===== config.mk =====
export PLATFORM = asap7
export DESIGN_NAME = boot_loader_if
export DESIGN_NICKNAME = d
export VERILOG_FILES = /design/src/rtl/boot_loader_if.sv
export SDC_FILE = /design/constraint.sdc
export NUM_CORES = 1
export LEC_CHECK = 0
export BUFFER_PORTS_ARGS = -buffer_cell BUFx4_ASAP7_75t_R
export CORE_MARGIN = 1
export CORE_UTILIZATION = 40
export CORNER = TC
export CTS_BUF_LIST = BUFx4_ASAP7_75t_R BUFx8_ASAP7_75t_R
export DETAILED_ROUTE_END_ITERATION = 12
export GPL_ROUTABILITY_DRIVEN = 0
export PLACE_DENSITY = 0.66
export RECOVER_POWER = 100
export SLEW_MARGIN = 30
export SYNTH_ARGS = -nofsm -noshare
export SYNTH_HDL_FRONTEND = slang
export SYNTH_SLANG_ARGS = --single-unit

===== constraint.sdc =====
# times in ps, capacitances in fF
create_clock -name sclk -period 710 [get_ports sclk]
set_clock_uncertainty 10 [all_clocks]
set_input_delay 142 -clock sclk [delete_from_list [all_inputs] [get_ports sclk]]
set_output_delay 142 -clock sclk [all_outputs]
set_load 10 [all_outputs]

===== src/rtl/boot_loader_if.sv =====
// ---------------------------------------------------------------------------
// boot_loader_if
//
// Serial boot-loader write port. A frame is shifted in MSB first on sdi while
// prog is high:
//   explicit frame : mode(0) | address[ADDR_W] | data[DATA_W]
//   auto frame     : mode(1) | data[DATA_W]     (address = previous + 1)
// The edge that samples the last data bit commits the write: wdata_o and
// address_o are updated and pwrite_o pulses for exactly one sclk cycle.
// Dropping prog mid-frame aborts the frame and raises the sticky err_o.
//
// Optional feature, enabled by defining BOOT_LOADER_PARITY_EN:
//   one extra bit after the data field; the ones count over mode, address
//   (explicit frames only), data and parity must be even. A parity failure
//   raises err_o and suppresses the write.
//
// Ports
//   sclk        in   single clock, rising edge
//   nrst        in   asynchronous active-low reset
//   prog        in   frame enable
//   sdi         in   serial frame data, MSB first
//   address_o   out  committed write address   [ADDR_W]
//   wdata_o     out  committed write data      [DATA_W]
//   pwrite_o    out  one-cycle write strobe
//   busy_o      out  high whenever the FSM is not IDLE
//   err_o       out  sticky frame-error flag
//   dbg_state_o out  FSM state (0 IDLE, 1 ADDR, 2 DATA, 3 PAR)
//
// Handshake: there is no back-pressure. Each rising sclk edge with prog high
// consumes exactly one sdi bit; pwrite_o is a strobe, valid for one cycle,
// and the consumer must accept it in that cycle.
// ---------------------------------------------------------------------------
module boot_loader_if #(
    parameter int ADDR_W = 8,
    parameter int DATA_W = 16
) (
    input  logic              sclk,
    input  logic              nrst,
    input  logic              prog,
    input  logic              sdi,
    output logic [ADDR_W-1:0] address_o,
    output logic [DATA_W-1:0] wdata_o,
    output logic              pwrite_o,
    output logic              busy_o,
    output logic              err_o,
    output logic [1:0]        dbg_state_o
);

    // Longest field is 32 bits, so a 5-bit index covers every legal size.
    localparam int CNT_W = 5;
    localparam logic [CNT_W-1:0] ADDR_LAST = CNT_W'(ADDR_W - 1);
    localparam logic [CNT_W-1:0] DATA_LAST = CNT_W'(DATA_W - 1);

`ifdef BOOT_LOADER_PARITY_EN
    typedef enum logic [1:0] {
        S_IDLE = 2'd0,
        S_ADDR = 2'd1,
        S_DATA = 2'd2,
        S_PAR  = 2'd3
    } state_t;
`else
    typedef enum logic [1:0] {
        S_IDLE = 2'd0,
        S_ADDR = 2'd1,
        S_DATA = 2'd2
    } state_t;
`endif

    state_t             r_state;
    state_t             w_next;
    logic               r_mode;
    logic [CNT_W-1:0]   r_cnt;
    logic [ADDR_W-1:0]  r_addr_sh;
    logic [DATA_W-1:0]  r_data_sh;
`ifdef BOOT_LOADER_PARITY_EN
    logic               r_par;
`endif

    logic               w_start;
    logic               w_shift_a;
    logic               w_shift_d;
    logic               w_cnt_wrap;
    logic               w_commit;
    logic               w_fail;
    logic [ADDR_W:0]    w_addr_cat;
    logic [DATA_W:0]    w_data_cat;
    logic [ADDR_W-1:0]  w_addr_shift;
    logic [DATA_W-1:0]  w_data_shift;
    logic [DATA_W-1:0]  w_commit_data;

    // Shift-in values; the concatenation keeps DATA_W/ADDR_W = 1 legal.
    assign w_addr_cat   = {r_addr_sh, sdi};
    assign w_data_cat   = {r_data_sh, sdi};
    assign w_addr_shift = w_addr_cat[ADDR_W-1:0];
    assign w_data_shift = w_data_cat[DATA_W-1:0];

    // ---------------- state register ----------------
    always_ff @(posedge sclk or negedge nrst) begin
        if (!nrst) begin
            r_state <= S_IDLE;
        end else begin
            r_state <= w_next;
        end
    end

    // ---------------- next-state logic ----------------
    always_comb begin
        w_next        = r_state;
        w_start       = 1'b0;
        w_shift_a     = 1'b0;
        w_shift_d     = 1'b0;
        w_cnt_wrap    = 1'b0;
        w_commit      = 1'b0;
        w_fail        = 1'b0;
        w_commit_data = w_data_shift;
        case (r_state)
            S_IDLE: begin
                if (prog) begin
                    w_start = 1'b1;
                    w_next  = sdi ? S_DATA : S_ADDR;
                end
            end
            S_ADDR: begin
                if (!prog) begin
                    w_fail = 1'b1;
                    w_next = S_IDLE;
                end else begin
                    w_shift_a = 1'b1;
                    if (r_cnt == ADDR_LAST) begin
                        w_cnt_wrap = 1'b1;
                        w_next     = S_DATA;
                    end
                end
            end
            S_DATA: begin
                if (!prog) begin
                    w_fail = 1'b1;
                    w_next = S_IDLE;
                end else begin
                    w_shift_d = 1'b1;
                    if (r_cnt == DATA_LAST) begin
                        w_cnt_wrap = 1'b1;
`ifdef BOOT_LOADER_PARITY_EN
                        w_next     = S_PAR;
`else
                        w_commit   = 1'b1;
                        w_next     = S_IDLE;
`endif
                    end
                end
            end
`ifdef BOOT_LOADER_PARITY_EN
            S_PAR: begin
                w_commit_data = r_data_sh;
                w_next        = S_IDLE;
                // Even parity: accumulated XOR plus the parity bit must be 0.
                if (!prog || (r_par ^ sdi)) begin
                    w_fail = 1'b1;
                end else begin
                    w_commit = 1'b1;
                end
            end
`endif
            default: begin
                w_next = S_IDLE;
            end
        endcase
    end

    // ---------------- output logic ----------------
    always_comb begin
        busy_o      = (r_state != S_IDLE);
        dbg_state_o = r_state;
    end

    // ---------------- datapath ----------------
    always_ff @(posedge sclk or negedge nrst) begin
        if (!nrst) begin
            r_mode    <= 1'b0;
            r_cnt     <= '0;
            r_addr_sh <= '0;
            r_data_sh <= '0;
            address_o <= '0;
            wdata_o   <= '0;
            pwrite_o  <= 1'b0;
            err_o     <= 1'b0;
`ifdef BOOT_LOADER_PARITY_EN
            r_par     <= 1'b0;
`endif
        end else begin
            pwrite_o <= w_commit;

            if (w_start) begin
                r_mode <= sdi;
                r_cnt  <= '0;
                err_o  <= 1'b0;
`ifdef BOOT_LOADER_PARITY_EN
                r_par  <= sdi;
`endif
            end

            if (w_shift_a || w_shift_d) begin
                r_cnt <= w_cnt_wrap ? '0 : r_cnt + CNT_W'(1);
`ifdef BOOT_LOADER_PARITY_EN
                r_par <= r_par ^ sdi;
`endif
            end
            if (w_shift_a) begin
                r_addr_sh <= w_addr_shift;
            end
            if (w_shift_d) begin
                r_data_sh <= w_data_shift;
            end

            if (w_commit) begin
                wdata_o   <= w_commit_data;
                // Auto frames post-increment the last committed address.
                address_o <= r_mode ? address_o + ADDR_W'(1) : r_addr_sh;
            end

            if (w_fail) begin
                err_o <= 1'b1;
            end
        end
    end

endmodule

==> results.ini, run 1 <==
[timing]
final_min_period_over_clock_period_pct = 68.3
max_slew.worst_pin.slew_ps = 283
worst_slack_setup_final_ps = 225
final-setup-viol-count = 0
peak_clock_frequency_supported_by_timing_mhz = 2060
max_slew_margin_pct = 11.5
finalSetupTns_ps = 0
unrepaired_setup_endpoints_after_global_routing = false
max_slew_violations = 0
period_needed_ps = 485
hold_viol = 0

[setup_path]
worst-endpoint-arrival_ps = 516
critPathMaxFanout = 35
critical_path.cell_chain = NAND2x2 -> OR4x1 -> OR2x2 -> INVx1 -> OA211x2 -> AOI21x1
highest_delay_cell_along_the_critical_path = DFFASRHQNx1_ASAP7_75t_R
crit_path_max_incr_delay_ps = 114
setup.worst_path.class = flop to flop
worstSetupStartpointType = flop
critPathCaptureType = flop
path_buf_inv = 1
critPathTopFamily = simple AND/OR/NAND/NOR gates
critPathRequiredTime_ps = 741

[final_layout]
drive_gt1_share_pct = 29.0
design.final.nets = 362
area.growth.synth_to_final_pct = 17.2
layoutNonFillerInstCount = 436
antenna_cells_inserted = 0

[global_routing]
global_route.usage.m2_pct = 13.7
grt_max_degree = 58
globalRouteTotalUtil_pct = 5.83
grt-ovfl-total = 0
global_route.usage.m4_pct = 2.13
top_usage_layer = M2
grt_first_pass_wirelength_um = 1120
gr-usage-m3_pct = 11.2
first_global_vias = 2425

[route]
drt_first_pass_iters = 2
drt_drc_violations_left = 0
routed_wirelength_um = 661
wire_length_per_cell_um = 1.52
antenna_left = 0
route.detailed.vias_per_inst = 5.95
vias = 2595
drt-initial-drc-count = 49

[floorplanning]
start_util_pct = 40.6
core.rowCount = 37
die_w_um = 12.1
top_level_ports = 33
die-area_sq_um = 146
floorplan.core_area_sq_um = 100
die_h_um = 12.1

[clocking]
clockBufferDepth = 2
post_cts_resize_count = 0
htree_num_levels = 3
total_cts_buffers = 9
clk_transition_reported_paths_ps = 21
post-cts-setup-buffers = 0
clock_sink_count = 57
insertion_delay_ps = 61
post_cts_hold_buffer_count = 0
tritoncts = done
clock_tree.root_cell = BUFx4_ASAP7_75t_R

[yosys]
synth-simple-area-share_pct = 19.5
synth-compound-area-share_pct = 19.3
ys_seq_elements = 57
yosys.area_share.xor_xnor_pct = 0
synth_warnings = 1
synthesis.area_sq_um = 40.8
synth_cells = 273
synthesis.area_per_instance_sq_um = 0.149
seq_area_frac_synth_pct = 53.0
largest_family_of_logic_cells_by_synthesized_area = simple AND/OR/NAND/NOR gates
synthAdderAreaFrac_pct = 0.644
synth_cell_type_count = 29

[job]
drv.max_cap_violation_count = 0

[power]
power.ir.vdd_worst_v = 0.00115
power-per-cell-area_nw_per_um2 = 4360
total_leakage_power_nw = 34.5

[placed_design]
dp_slack_ps = 268
detailed_place_hpwl_um = 458
io_buffers = 32
numPlacedInstances = 421

[worst_hold_path]
hold_path_class = flop to flop

[status]
run_status = completed

## sequential cells by signal, summed over array words and instances, names as in the netlist
register and flops:
wdata_o 16, r_data_sh 15, address_o 8, r_addr_sh 8, r_cnt 5, dbg_state_o 2, err_o 1, pwrite_o 1
r_mode 1
## cell usage in the layout (no fill, tap or decap)
master and count:
AND3x1_ASAP7_75t_R 3, DFFASRHQNx1_ASAP7_75t_R 57, AND2x2_ASAP7_75t_R 18, BUFx4_ASAP7_75t_R 11
TIEHIx1_ASAP7_75t_R 57, OAI21x1_ASAP7_75t_R 1, AO32x1_ASAP7_75t_R 1, OA21x2_ASAP7_75t_R 29
NOR2x1_ASAP7_75t_R 13, BUFx2_ASAP7_75t_R 30, MAJx2_ASAP7_75t_R 2, AND4x1_ASAP7_75t_R 3
NAND2x2_ASAP7_75t_R 1, OA211x2_ASAP7_75t_R 2, OR5x1_ASAP7_75t_R 1, INVx1_ASAP7_75t_R 39
AND5x1_ASAP7_75t_R 1, OR3x1_ASAP7_75t_R 8, AO221x1_ASAP7_75t_R 4, OR4x1_ASAP7_75t_R 5
INVx3_ASAP7_75t_R 3, AOI21x1_ASAP7_75t_R 19, INVx2_ASAP7_75t_R 2, AOI22x1_ASAP7_75t_R 3
OR2x2_ASAP7_75t_R 6, AO22x1_ASAP7_75t_R 2, NAND2x1_ASAP7_75t_R 29, AO21x1_ASAP7_75t_R 11
INVx4_ASAP7_75t_R 1
## routing by layer
metal	wire, um	part of all wire [%]
M5	14	2.1
M2	283	43
M6	0	0
M3	320	48
M4	42	6.4
M7	0	0
## synthesized netlist by cell type
library cell	count	area, sq um
OAI21x1_ASAP7_75t_R	1	0.117
BUFx3_ASAP7_75t_R	1	0.0875
AO21x1_ASAP7_75t_R	11	0.962
AO221x1_ASAP7_75t_R	4	0.583
AO22x1_ASAP7_75t_R	2	0.262
OR2x2_ASAP7_75t_R	6	0.525
AND2x2_ASAP7_75t_R	18	1.57
MAJx2_ASAP7_75t_R	2	0.262
AND4x1_ASAP7_75t_R	3	0.306
BUFx6f_ASAP7_75t_R	3	0.437
AO32x1_ASAP7_75t_R	1	0.117
AND3x1_ASAP7_75t_R	3	0.262
OR4x1_ASAP7_75t_R	5	0.510
TIEHIx1_ASAP7_75t_R	1	0.0437
OR5x1_ASAP7_75t_R	1	0.117
OR3x1_ASAP7_75t_R	8	0.700
NAND2x2_ASAP7_75t_R	1	0.146
NAND2x1_ASAP7_75t_R	29	2.54
BUFx2_ASAP7_75t_R	9	0.656
OA21x2_ASAP7_75t_R	29	2.96
OA211x2_ASAP7_75t_R	2	0.233
AOI22x1_ASAP7_75t_R	3	0.437
BUFx4f_ASAP7_75t_R	1	0.117
INVx3_ASAP7_75t_R	1	0.0729
DFFASRHQNx1_ASAP7_75t_R	57	21.6
NOR2x1_ASAP7_75t_R	13	1.14
AND5x1_ASAP7_75t_R	1	0.117
AOI21x1_ASAP7_75t_R	19	2.22
INVx1_ASAP7_75t_R	38	1.66
## path summary, 6_finish.rpt
path                                             from                        to  slack (ps)  depth (start not counted)
min in group asynchronous                        nrst   wdata_o[10]$_DFFE_PN0P_         111                          1
setup reg to reg           dbg_state_o[0]$_DFFE_PN0P_  address_o[0]$_DFFE_PN0P_         225                          6
hold / removal               address_o[7]$_DFFE_PN0P_  address_o[7]$_DFFE_PN0P_          48                          1
hold reg to reg              address_o[7]$_DFFE_PN0P_  address_o[7]$_DFFE_PN0P_          48                          1
max in group asynchronous                        nrst      r_cnt[2]$_DFFE_PN0P_         517                          1
setup / recovery           dbg_state_o[0]$_DFFE_PN0P_  address_o[0]$_DFFE_PN0P_         225                          6
## stage by stage
| stage | instance area [sq um] | power [mW] | hold WS (ps) | utilization (%) |
|---|---|---|---|---|
| 2_1_floorplan | 43.2 | 0.142 | 45.0 | - |
| 3_3_place_gp | 47.3 | 0.149 | 47.5 | 47.2 |
| 3_5_place_dp | 47.3 | 0.149 | 47.0 | 47.2 |
| 4_1_cts | 48.7 | 0.211 | 47.4 | 48.5 |
| 5_1_grt | 47.8 | 0.216 | 49.6 | 47.6 |
| 6_report | 47.8 | 0.208 | 47.6 | 47.6 |
## layout make-up
cell class	count	area [sq um]
tie	57	2.49
fill	548	52.6
clock inverter	6	0.423
clock buffer	9	0.919
sequential	57	21.6
timing repair buffer	32	2.39
multi-input combinational	162	16.1
inverter	39	1.71
tap	74	2.16
## power by group
part	internal, mW	total [mW]	switching [mW]
combinational	0.0181	0.0405	0.0224
clock	0.0257	0.0619	0.0362
sequential	0.0909	0.106	0.0148
total	0.135	0.208	0.0734
## logic make-up (layout without fill, tap and decap cells)
family / count (synthesis) / after routing
flops: 57 / 57
compound gates: 72 / 72
other cells: 1 / 57
simple gates: 88 / 88
fa+ha+maj: 2 / 2
buf+inv: 53 / 86
(Power assumes the default switching activity.)
==> run 2: changes to the inputs <==
==> constraint.sdc (replaced) <==
# times in ps, capacitances in fF
create_clock -name sclk -period 502 [get_ports sclk]
set_clock_uncertainty 10 [all_clocks]
set_input_delay 100.4 -clock sclk [delete_from_list [all_inputs] [get_ports sclk]]
set_output_delay 100.4 -clock sclk [all_outputs]
set_load 10 [all_outputs]
==> run 2 against run 1 <==
Non-clock buffer count rose by 1; routed wire length is 1.2% lower; highest routed layer unchanged; register-to-register slack got worse by 94 ps; critical endpoint unchanged; final area up 0.73%; critical path type unchanged; sequential share of layout area decreased by 0.33 points; worst hold slack improved by 0.47 ps; critical path depth increased by 1; combinational power grew 45%.
==> results.ini, run 2 (synthesized netlist as in run 1, its figures left out) <==
[setup_path]
critPathMaxFanout = 35  ; unchanged
rrSetupSlack_ps = 131  ; -94 ps
setup.worst_path.class = flop to flop
crit_path_end = address_o[0]$_DFFE_PN0P_
reg2regPathDepth = 7  ; +1
cp-startpoint = dbg_state_o[0]$_DFFE_PN0P_
worst-endpoint-arrival_ps = 403  ; -114 ps
worstSetupStartpointType = flop
critPathRequiredTime_ps = 534  ; -208 ps
regToRegStartpoint = dbg_state_o[0]$_DFFE_PN0P_
timing.rr.end = address_o[0]$_DFFE_PN0P_
critPathCaptureType = flop

[clocking]
tritoncts = done
post_cts_resize_count = 0  ; unchanged
insertion_delay_ps = 60  ; about the same
post_cts_hold_buffer_count = 0  ; unchanged
clockBufferDepth = 2  ; unchanged
total_cts_buffers = 9  ; unchanged
htree_num_levels = 3  ; unchanged
clk_transition_reported_paths_ps = 21  ; about the same
post-cts-setup-buffers = 0  ; unchanged
clock_sink_count = 57  ; unchanged
clock_tree.root_cell = BUFx4_ASAP7_75t_R

[final_layout]
postLayoutCellArea_sq_um = 48.1  ; +0.73%
design.final.nets = 363  ; +0.28%
number_of_flip_flops_in_the_largest_register = 16  ; unchanged
register_name_with_the_most_flops = wdata_o
num-fill-cells = 549  ; +0.18%
antenna_cells_inserted = 0  ; unchanged
layout_common_cells = DFFASRHQNx1_ASAP7_75t_R (57), TIEHIx1_ASAP7_75t_R (57), INVx1_ASAP7_75t_R (38)
drive_gt1_share_pct = 29.4  ; +0.39 points
largest_registers = wdata_o (16), r_data_sh (15)
area.growth.synth_to_final_pct = 18.1

[floorplanning]
floorplan.core_area_sq_um = 100  ; unchanged
top_level_ports = 33  ; unchanged
start_util_pct = 40.6  ; unchanged
die_w_um = 12.1  ; unchanged
die_h_um = 12.1  ; unchanged
die-area_sq_um = 146  ; unchanged
core.rowCount = 37  ; unchanged

[power]
power.internal_uw = 203  ; +51%
clock_power_share_pct = 32.5  ; +2.7 points
power-per-cell-area_nw_per_um2 = 6370  ; +46%
sw_frac_of_total_pct = 33.6  ; -1.6 points
finalPower_uw = 306  ; +47%
power.net_switching_uw = 103  ; +40%
power.ir.vdd_worst_v = 0.00176  ; +52%
p_seq_share_pct = 48.4  ; -2.4 points
combinationalPowerShare_pct = 19.2  ; -0.3 points
total_leakage_power_nw = 35.1  ; +1.7%

[global_routing]
grt_max_degree = 58  ; unchanged
global_route.usage.m2_pct = 13.5  ; -0.23 points
first_global_vias = 2447  ; +0.91%
grt-ovfl-total = 0  ; unchanged
gr-usage-m3_pct = 11.0  ; -0.21 points
top_usage_layer = M2
global_route.usage.m4_pct = 1.76  ; -0.38 points
globalRouteTotalUtil_pct = 5.72  ; -0.11 points
grt_first_pass_wirelength_um = 1100  ; -1.8%

[route]
route.detailed.vias_per_inst = 6.00  ; +0.81%
wire_length_per_cell_um = 1.49  ; -1.7%
antenna_left = 0  ; unchanged
drt_first_pass_iters = 4  ; +2
drt-initial-drc-count = 56  ; +14%
vias = 2628  ; +1.3%
drt_drc_violations_left = 0  ; unchanged
routed_wirelength_um = 653  ; -1.2%

[timing]
final_min_period_over_clock_period_pct = 73.9  ; +5.6 points
final-setup-viol-count = 0  ; unchanged
hold_viol = 0  ; unchanged
max_slew.worst_pin.slew_ps = 246  ; -37.6 ps
finalSetupTns_ps = 0  ; unchanged
max_slew_margin_pct = 23.2  ; +12 points
max_slew_violations = 0  ; unchanged
worst_slack_setup_final_ps = 131  ; -94.1 ps
holdWs_ps = 48.1  ; +0.467 ps
unrepaired_setup_endpoints_after_global_routing = false
period_needed_ps = 371  ; -114 ps
peak_clock_frequency_supported_by_timing_mhz = 2700  ; +31%

[placed_design]
placedInstanceArea_sq_um = 47.4  ; +0.18%
io_buffers = 32  ; unchanged
detailed_place_hpwl_um = 464  ; +1.2%
dp_slack_ps = 108  ; -160 ps

[worst_hold_path]
hold_path.startpoint = address_o[7]$_DFFE_PN0P_
hold_path_class = flop to flop

[status]
run_status = completed

[job]
drv.max_cap_violation_count = 0  ; unchanged

run 2: final cells by class:
class / count / area, sq um / area share, %
sequential: 57 / 21.6 / 44.9
tap: 74 / 2.16 / 4.48
clock buffer: 11 / 1.27 / 2.64
tie: 57 / 2.49 / 5.18
clock inverter: 5 / 0.350 / 0.727
timing repair buffer: 33 / 2.49 / 5.18
inverter: 39 / 1.74 / 3.60
multi-input combinational: 162 / 16.0 / 33.3
run 2: power by group through the flow:
stage / registers, mW / logic [mW] / clock network (mW)
2_1_floorplan: 0.146 / 0.0552 / 0
3_3_place_gp: 0.151 / 0.0594 / 0
3_5_place_dp: 0.152 / 0.0601 / 0
4_1_cts: 0.149 / 0.0603 / 0.101
5_1_grt: 0.150 / 0.0626 / 0.105
6_report: 0.148 / 0.0587 / 0.0995
run 2: per-stage QoR:
stage / std cells / utilization, %
2_1_floorplan: 329 / -
3_3_place_gp: 422 / 47.3
3_5_place_dp: 422 / 47.3
4_1_cts: 438 / 48.9
5_1_grt: 438 / 48.0
6_report: 438 / 48.0
run 2: worst min path at each step:
stage,slack [ps],depth (start not counted),to
after floorplan,45,1,address_o[7]$_DFFE_PN0P_
after global placement,47,1,address_o[7]$_DFFE_PN0P_
after detailed placement,48,1,address_o[7]$_DFFE_PN0P_
after CTS,48,1,address_o[7]$_DFFE_PN0P_
after global routing,50,1,address_o[7]$_DFFE_PN0P_
final,48,1,address_o[7]$_DFFE_PN0P_
run 2: critical path, cell delays in order (launching register included):
cell and delay (ps):
DFFASRHQNx1_ASAP7_75t_R 56, BUFx2_ASAP7_75t_R 42, NAND2x1_ASAP7_75t_R 37, OR4x1_ASAP7_75t_R 33, OR2x2_ASAP7_75t_R 43, INVx3_ASAP7_75t_R 51, OA211x2_ASAP7_75t_R 62, AOI21x1_ASAP7_75t_R 13
run 2: metal layers:
| metal | share of wire [%] | routed length (um) |
|---|---|---|
| M7 | 0 | 0 |
| M6 | 0 | 0 |
| M5 | 2.6 | 17 |
| M4 | 6.6 | 43 |
| M3 | 48 | 316 |
| M2 | 42 | 277 |
==> run 3: changes to the inputs <==
==> constraint.sdc (replaced) <==
# times in ps, capacitances in fF
create_clock -name sclk -period 350 [get_ports sclk]
set_clock_uncertainty 10 [all_clocks]
set_input_delay 70 -clock sclk [delete_from_list [all_inputs] [get_ports sclk]]
set_output_delay 70 -clock sclk [all_outputs]
set_load 10 [all_outputs]
==> run 3 against run 2 <==
Register-to-register slack worse by 86 ps; critical path depth down 4; global-route usage grew 0.31 points; critical endpoint is now dbg_state_o[0]; non-clock buffer count is 9 higher; worst setup slack worse by 110 ps; first-iteration DRC count grew 29%; via count is 2.1% higher; sequential share of layout area decreased by 0.50 points; combinational power grew 56%.
==> results.ini, run 3 (synthesized netlist as in run 1, its figures left out) <==
[status]
run_status = completed

[route]
vias = 2683  ; +2.1%
wl_m4_um = 69  ; +60%
detail_route.wirelength.m2_um = 277  ; unchanged
drt_drc_violations_left = 0  ; unchanged
drt-initial-drc-count = 72  ; +29%
wire_length_per_cell_um = 1.54  ; +3.5%
dr_wl_m3_um = 327  ; +3.5%
antenna_left = 0  ; unchanged
route.detailed.vias_per_inst = 6.00  ; about the same
drt_first_pass_iters = 3  ; -1
routed_wirelength_um = 690  ; +5.7%

[job]
drv.max_cap_violation_count = 0  ; unchanged

[floorplanning]
start_util_pct = 40.6  ; unchanged
floorplan.core_area_sq_um = 100  ; unchanged
core.rowCount = 37  ; unchanged
die-area_sq_um = 146  ; unchanged
die_h_um = 12.1  ; unchanged
top_level_ports = 33  ; unchanged
die_w_um = 12.1  ; unchanged

[clocking]
clock_sink_count = 57  ; unchanged
insertion_delay_ps = 61  ; about the same
post-cts-setup-buffers = 0  ; unchanged
tritoncts = done
clock_tree.root_cell = BUFx4_ASAP7_75t_R
clk_transition_reported_paths_ps = 21  ; about the same
post_cts_hold_buffer_count = 0  ; unchanged
htree_num_levels = 3  ; unchanged
total_cts_buffers = 9  ; unchanged
clockBufferDepth = 2  ; unchanged
post_cts_resize_count = 0  ; unchanged

[timing]
unrepaired_setup_endpoints_after_global_routing = false
period_needed_ps = 329
max_slew_violations = 0  ; unchanged
max_slew.worst_pin.slew_ps = 250  ; +3.90 ps
finalSetupTns_ps = 0  ; unchanged
max_slew_margin_pct = 22.0  ; -1.2 points
peak_clock_frequency_supported_by_timing_mhz = 3040
hold_viol = 0  ; unchanged
final_min_period_over_clock_period_pct = 93.9
final-setup-viol-count = 0  ; unchanged

[worst_hold_path]
whs_path_depth = 2  ; +1
hold_path_class = input port to flop

[final_layout]
design.final.nets = 372  ; +2.5%
area.growth.synth_to_final_pct = 19.4
register_name_with_the_most_flops = wdata_o
final_core_util_pct = 48.5  ; +0.54 points
drive_gt1_share_pct = 31.4  ; +2.0 points
layout_common_cells = DFFASRHQNx1_ASAP7_75t_R (57), TIEHIx1_ASAP7_75t_R (57), INVx1_ASAP7_75t_R (38)
antenna_cells_inserted = 0  ; unchanged
number_of_flip_flops_in_the_largest_register = 16  ; unchanged
largest_registers = wdata_o (16), r_data_sh (15)

[power]
power-per-cell-area_nw_per_um2 = 8840  ; +39%
power.ir.vdd_worst_v = 0.00268  ; +52%
total_leakage_power_nw = 36.0  ; +2.5%

[setup_path]
reg2regPathDepth = 6  ; -1
critPathRequiredTime_ps = 270  ; -264 ps
critical-path-top-cell-by-count = BUFx2_ASAP7_75t_R
critPathCaptureType = output port
critPathMaxFanout = 13  ; -63%
highest_delay_cell_along_the_critical_path = DFFASRHQNx1_ASAP7_75t_R
worstSetupStartpointType = flop
critical_path.cell_chain = BUFx2 -> INVx1 -> BUFx2
crit_path_max_incr_delay_ps = 70  ; +9 ps
worst-endpoint-arrival_ps = 249  ; -154 ps
setup.worst_path.class = flop to output port

[global_routing]
grt_max_degree = 58  ; unchanged
first_global_vias = 2464  ; +0.69%
globalRouteTotalUtil_pct = 6.03  ; +0.31 points
grt-ovfl-total = 0  ; unchanged
grt_first_pass_wirelength_um = 1150  ; +5.1%

[placed_design]
detailed_place_hpwl_um = 487  ; +4.9%
io_buffers = 32  ; unchanged

## run 3: cell count changes in the layout (fill, tap and decap cells not counted), moves of 2 or more
cell | before | now
INVx2_ASAP7_75t_R | 1 | 3
BUFx3_ASAP7_75t_R | 0 | 3
BUFx8_ASAP7_75t_R | 2 | 0
INVx3_ASAP7_75t_R | 5 | 3
BUFx2_ASAP7_75t_R | 30 | 37
## run 3: area by class of cell
type,count,area (sq um)
tap,74,2.16
multi-input combinational,162,16.1
timing repair buffer,42,3.16
sequential,57,21.6
clock buffer,10,1.02
clock inverter,6,0.408
inverter,39,1.74
fill,569,51.7
tie,57,2.49
## run 3: per-layer routing
metal | global-route usage, % | vias up | share of wire (%)
M7 | 0 | - | 0
M6 | 0 | 0 | 0
M5 | 1.73 | 0 | 2.3
M4 | 2.32 | 25 | 10
M3 | 11.4 | 146 | 47
M2 | 14.3 | 1487 | 40
M1 | - | 1025 | -
## run 3: critical path: cells and delay by family, from the launching register on
family	cells	cell delay, ps
buffers and inverters	3	114
DFF	1	70
## run 3: path summary, 6_finish.rpt
check	slack (ps)	from	end
setup / recovery	21	dbg_state_o[0]$_DFFE_PN0P_	dbg_state_o[0]
hold / removal	22	prog	r_cnt[2]$_DFFE_PN0P_
setup reg to reg	45	r_cnt[4]$_DFFE_PN0P_	wdata_o[14]$_DFFE_PN0P_
hold reg to reg	48	address_o[7]$_DFFE_PN0P_	address_o[7]$_DFFE_PN0P_
max in group asynchronous	233	nrst	r_cnt[0]$_DFFE_PN0P_
min in group asynchronous	47	nrst	pwrite_o$_DFF_PN0_
## run 3: power by group
part | switching, mW | internal (mW)
Clock | 0.0739 | 0.0567
Combinational | 0.0529 | 0.0389
Sequential | 0.0234 | 0.184
## run 3: through the flow
step | instances | hold WS (ps) | power (mW) | worst slack (ps) | area [sq um]
floorplan | 329 | 38.8 | 0.289 | 63.9 | 43.2
global placement | 431 | 48.1 | 0.306 | 34.2 | 48.3
global route | 447 | 20.3 | 0.447 | 14.5 | 48.7
detailed placement | 431 | 49.7 | 0.307 | 32.4 | 48.3
finish | 447 | 21.8 | 0.430 | 21.4 | 48.7
CTS | 447 | 21.2 | 0.435 | 35.3 | 49.7
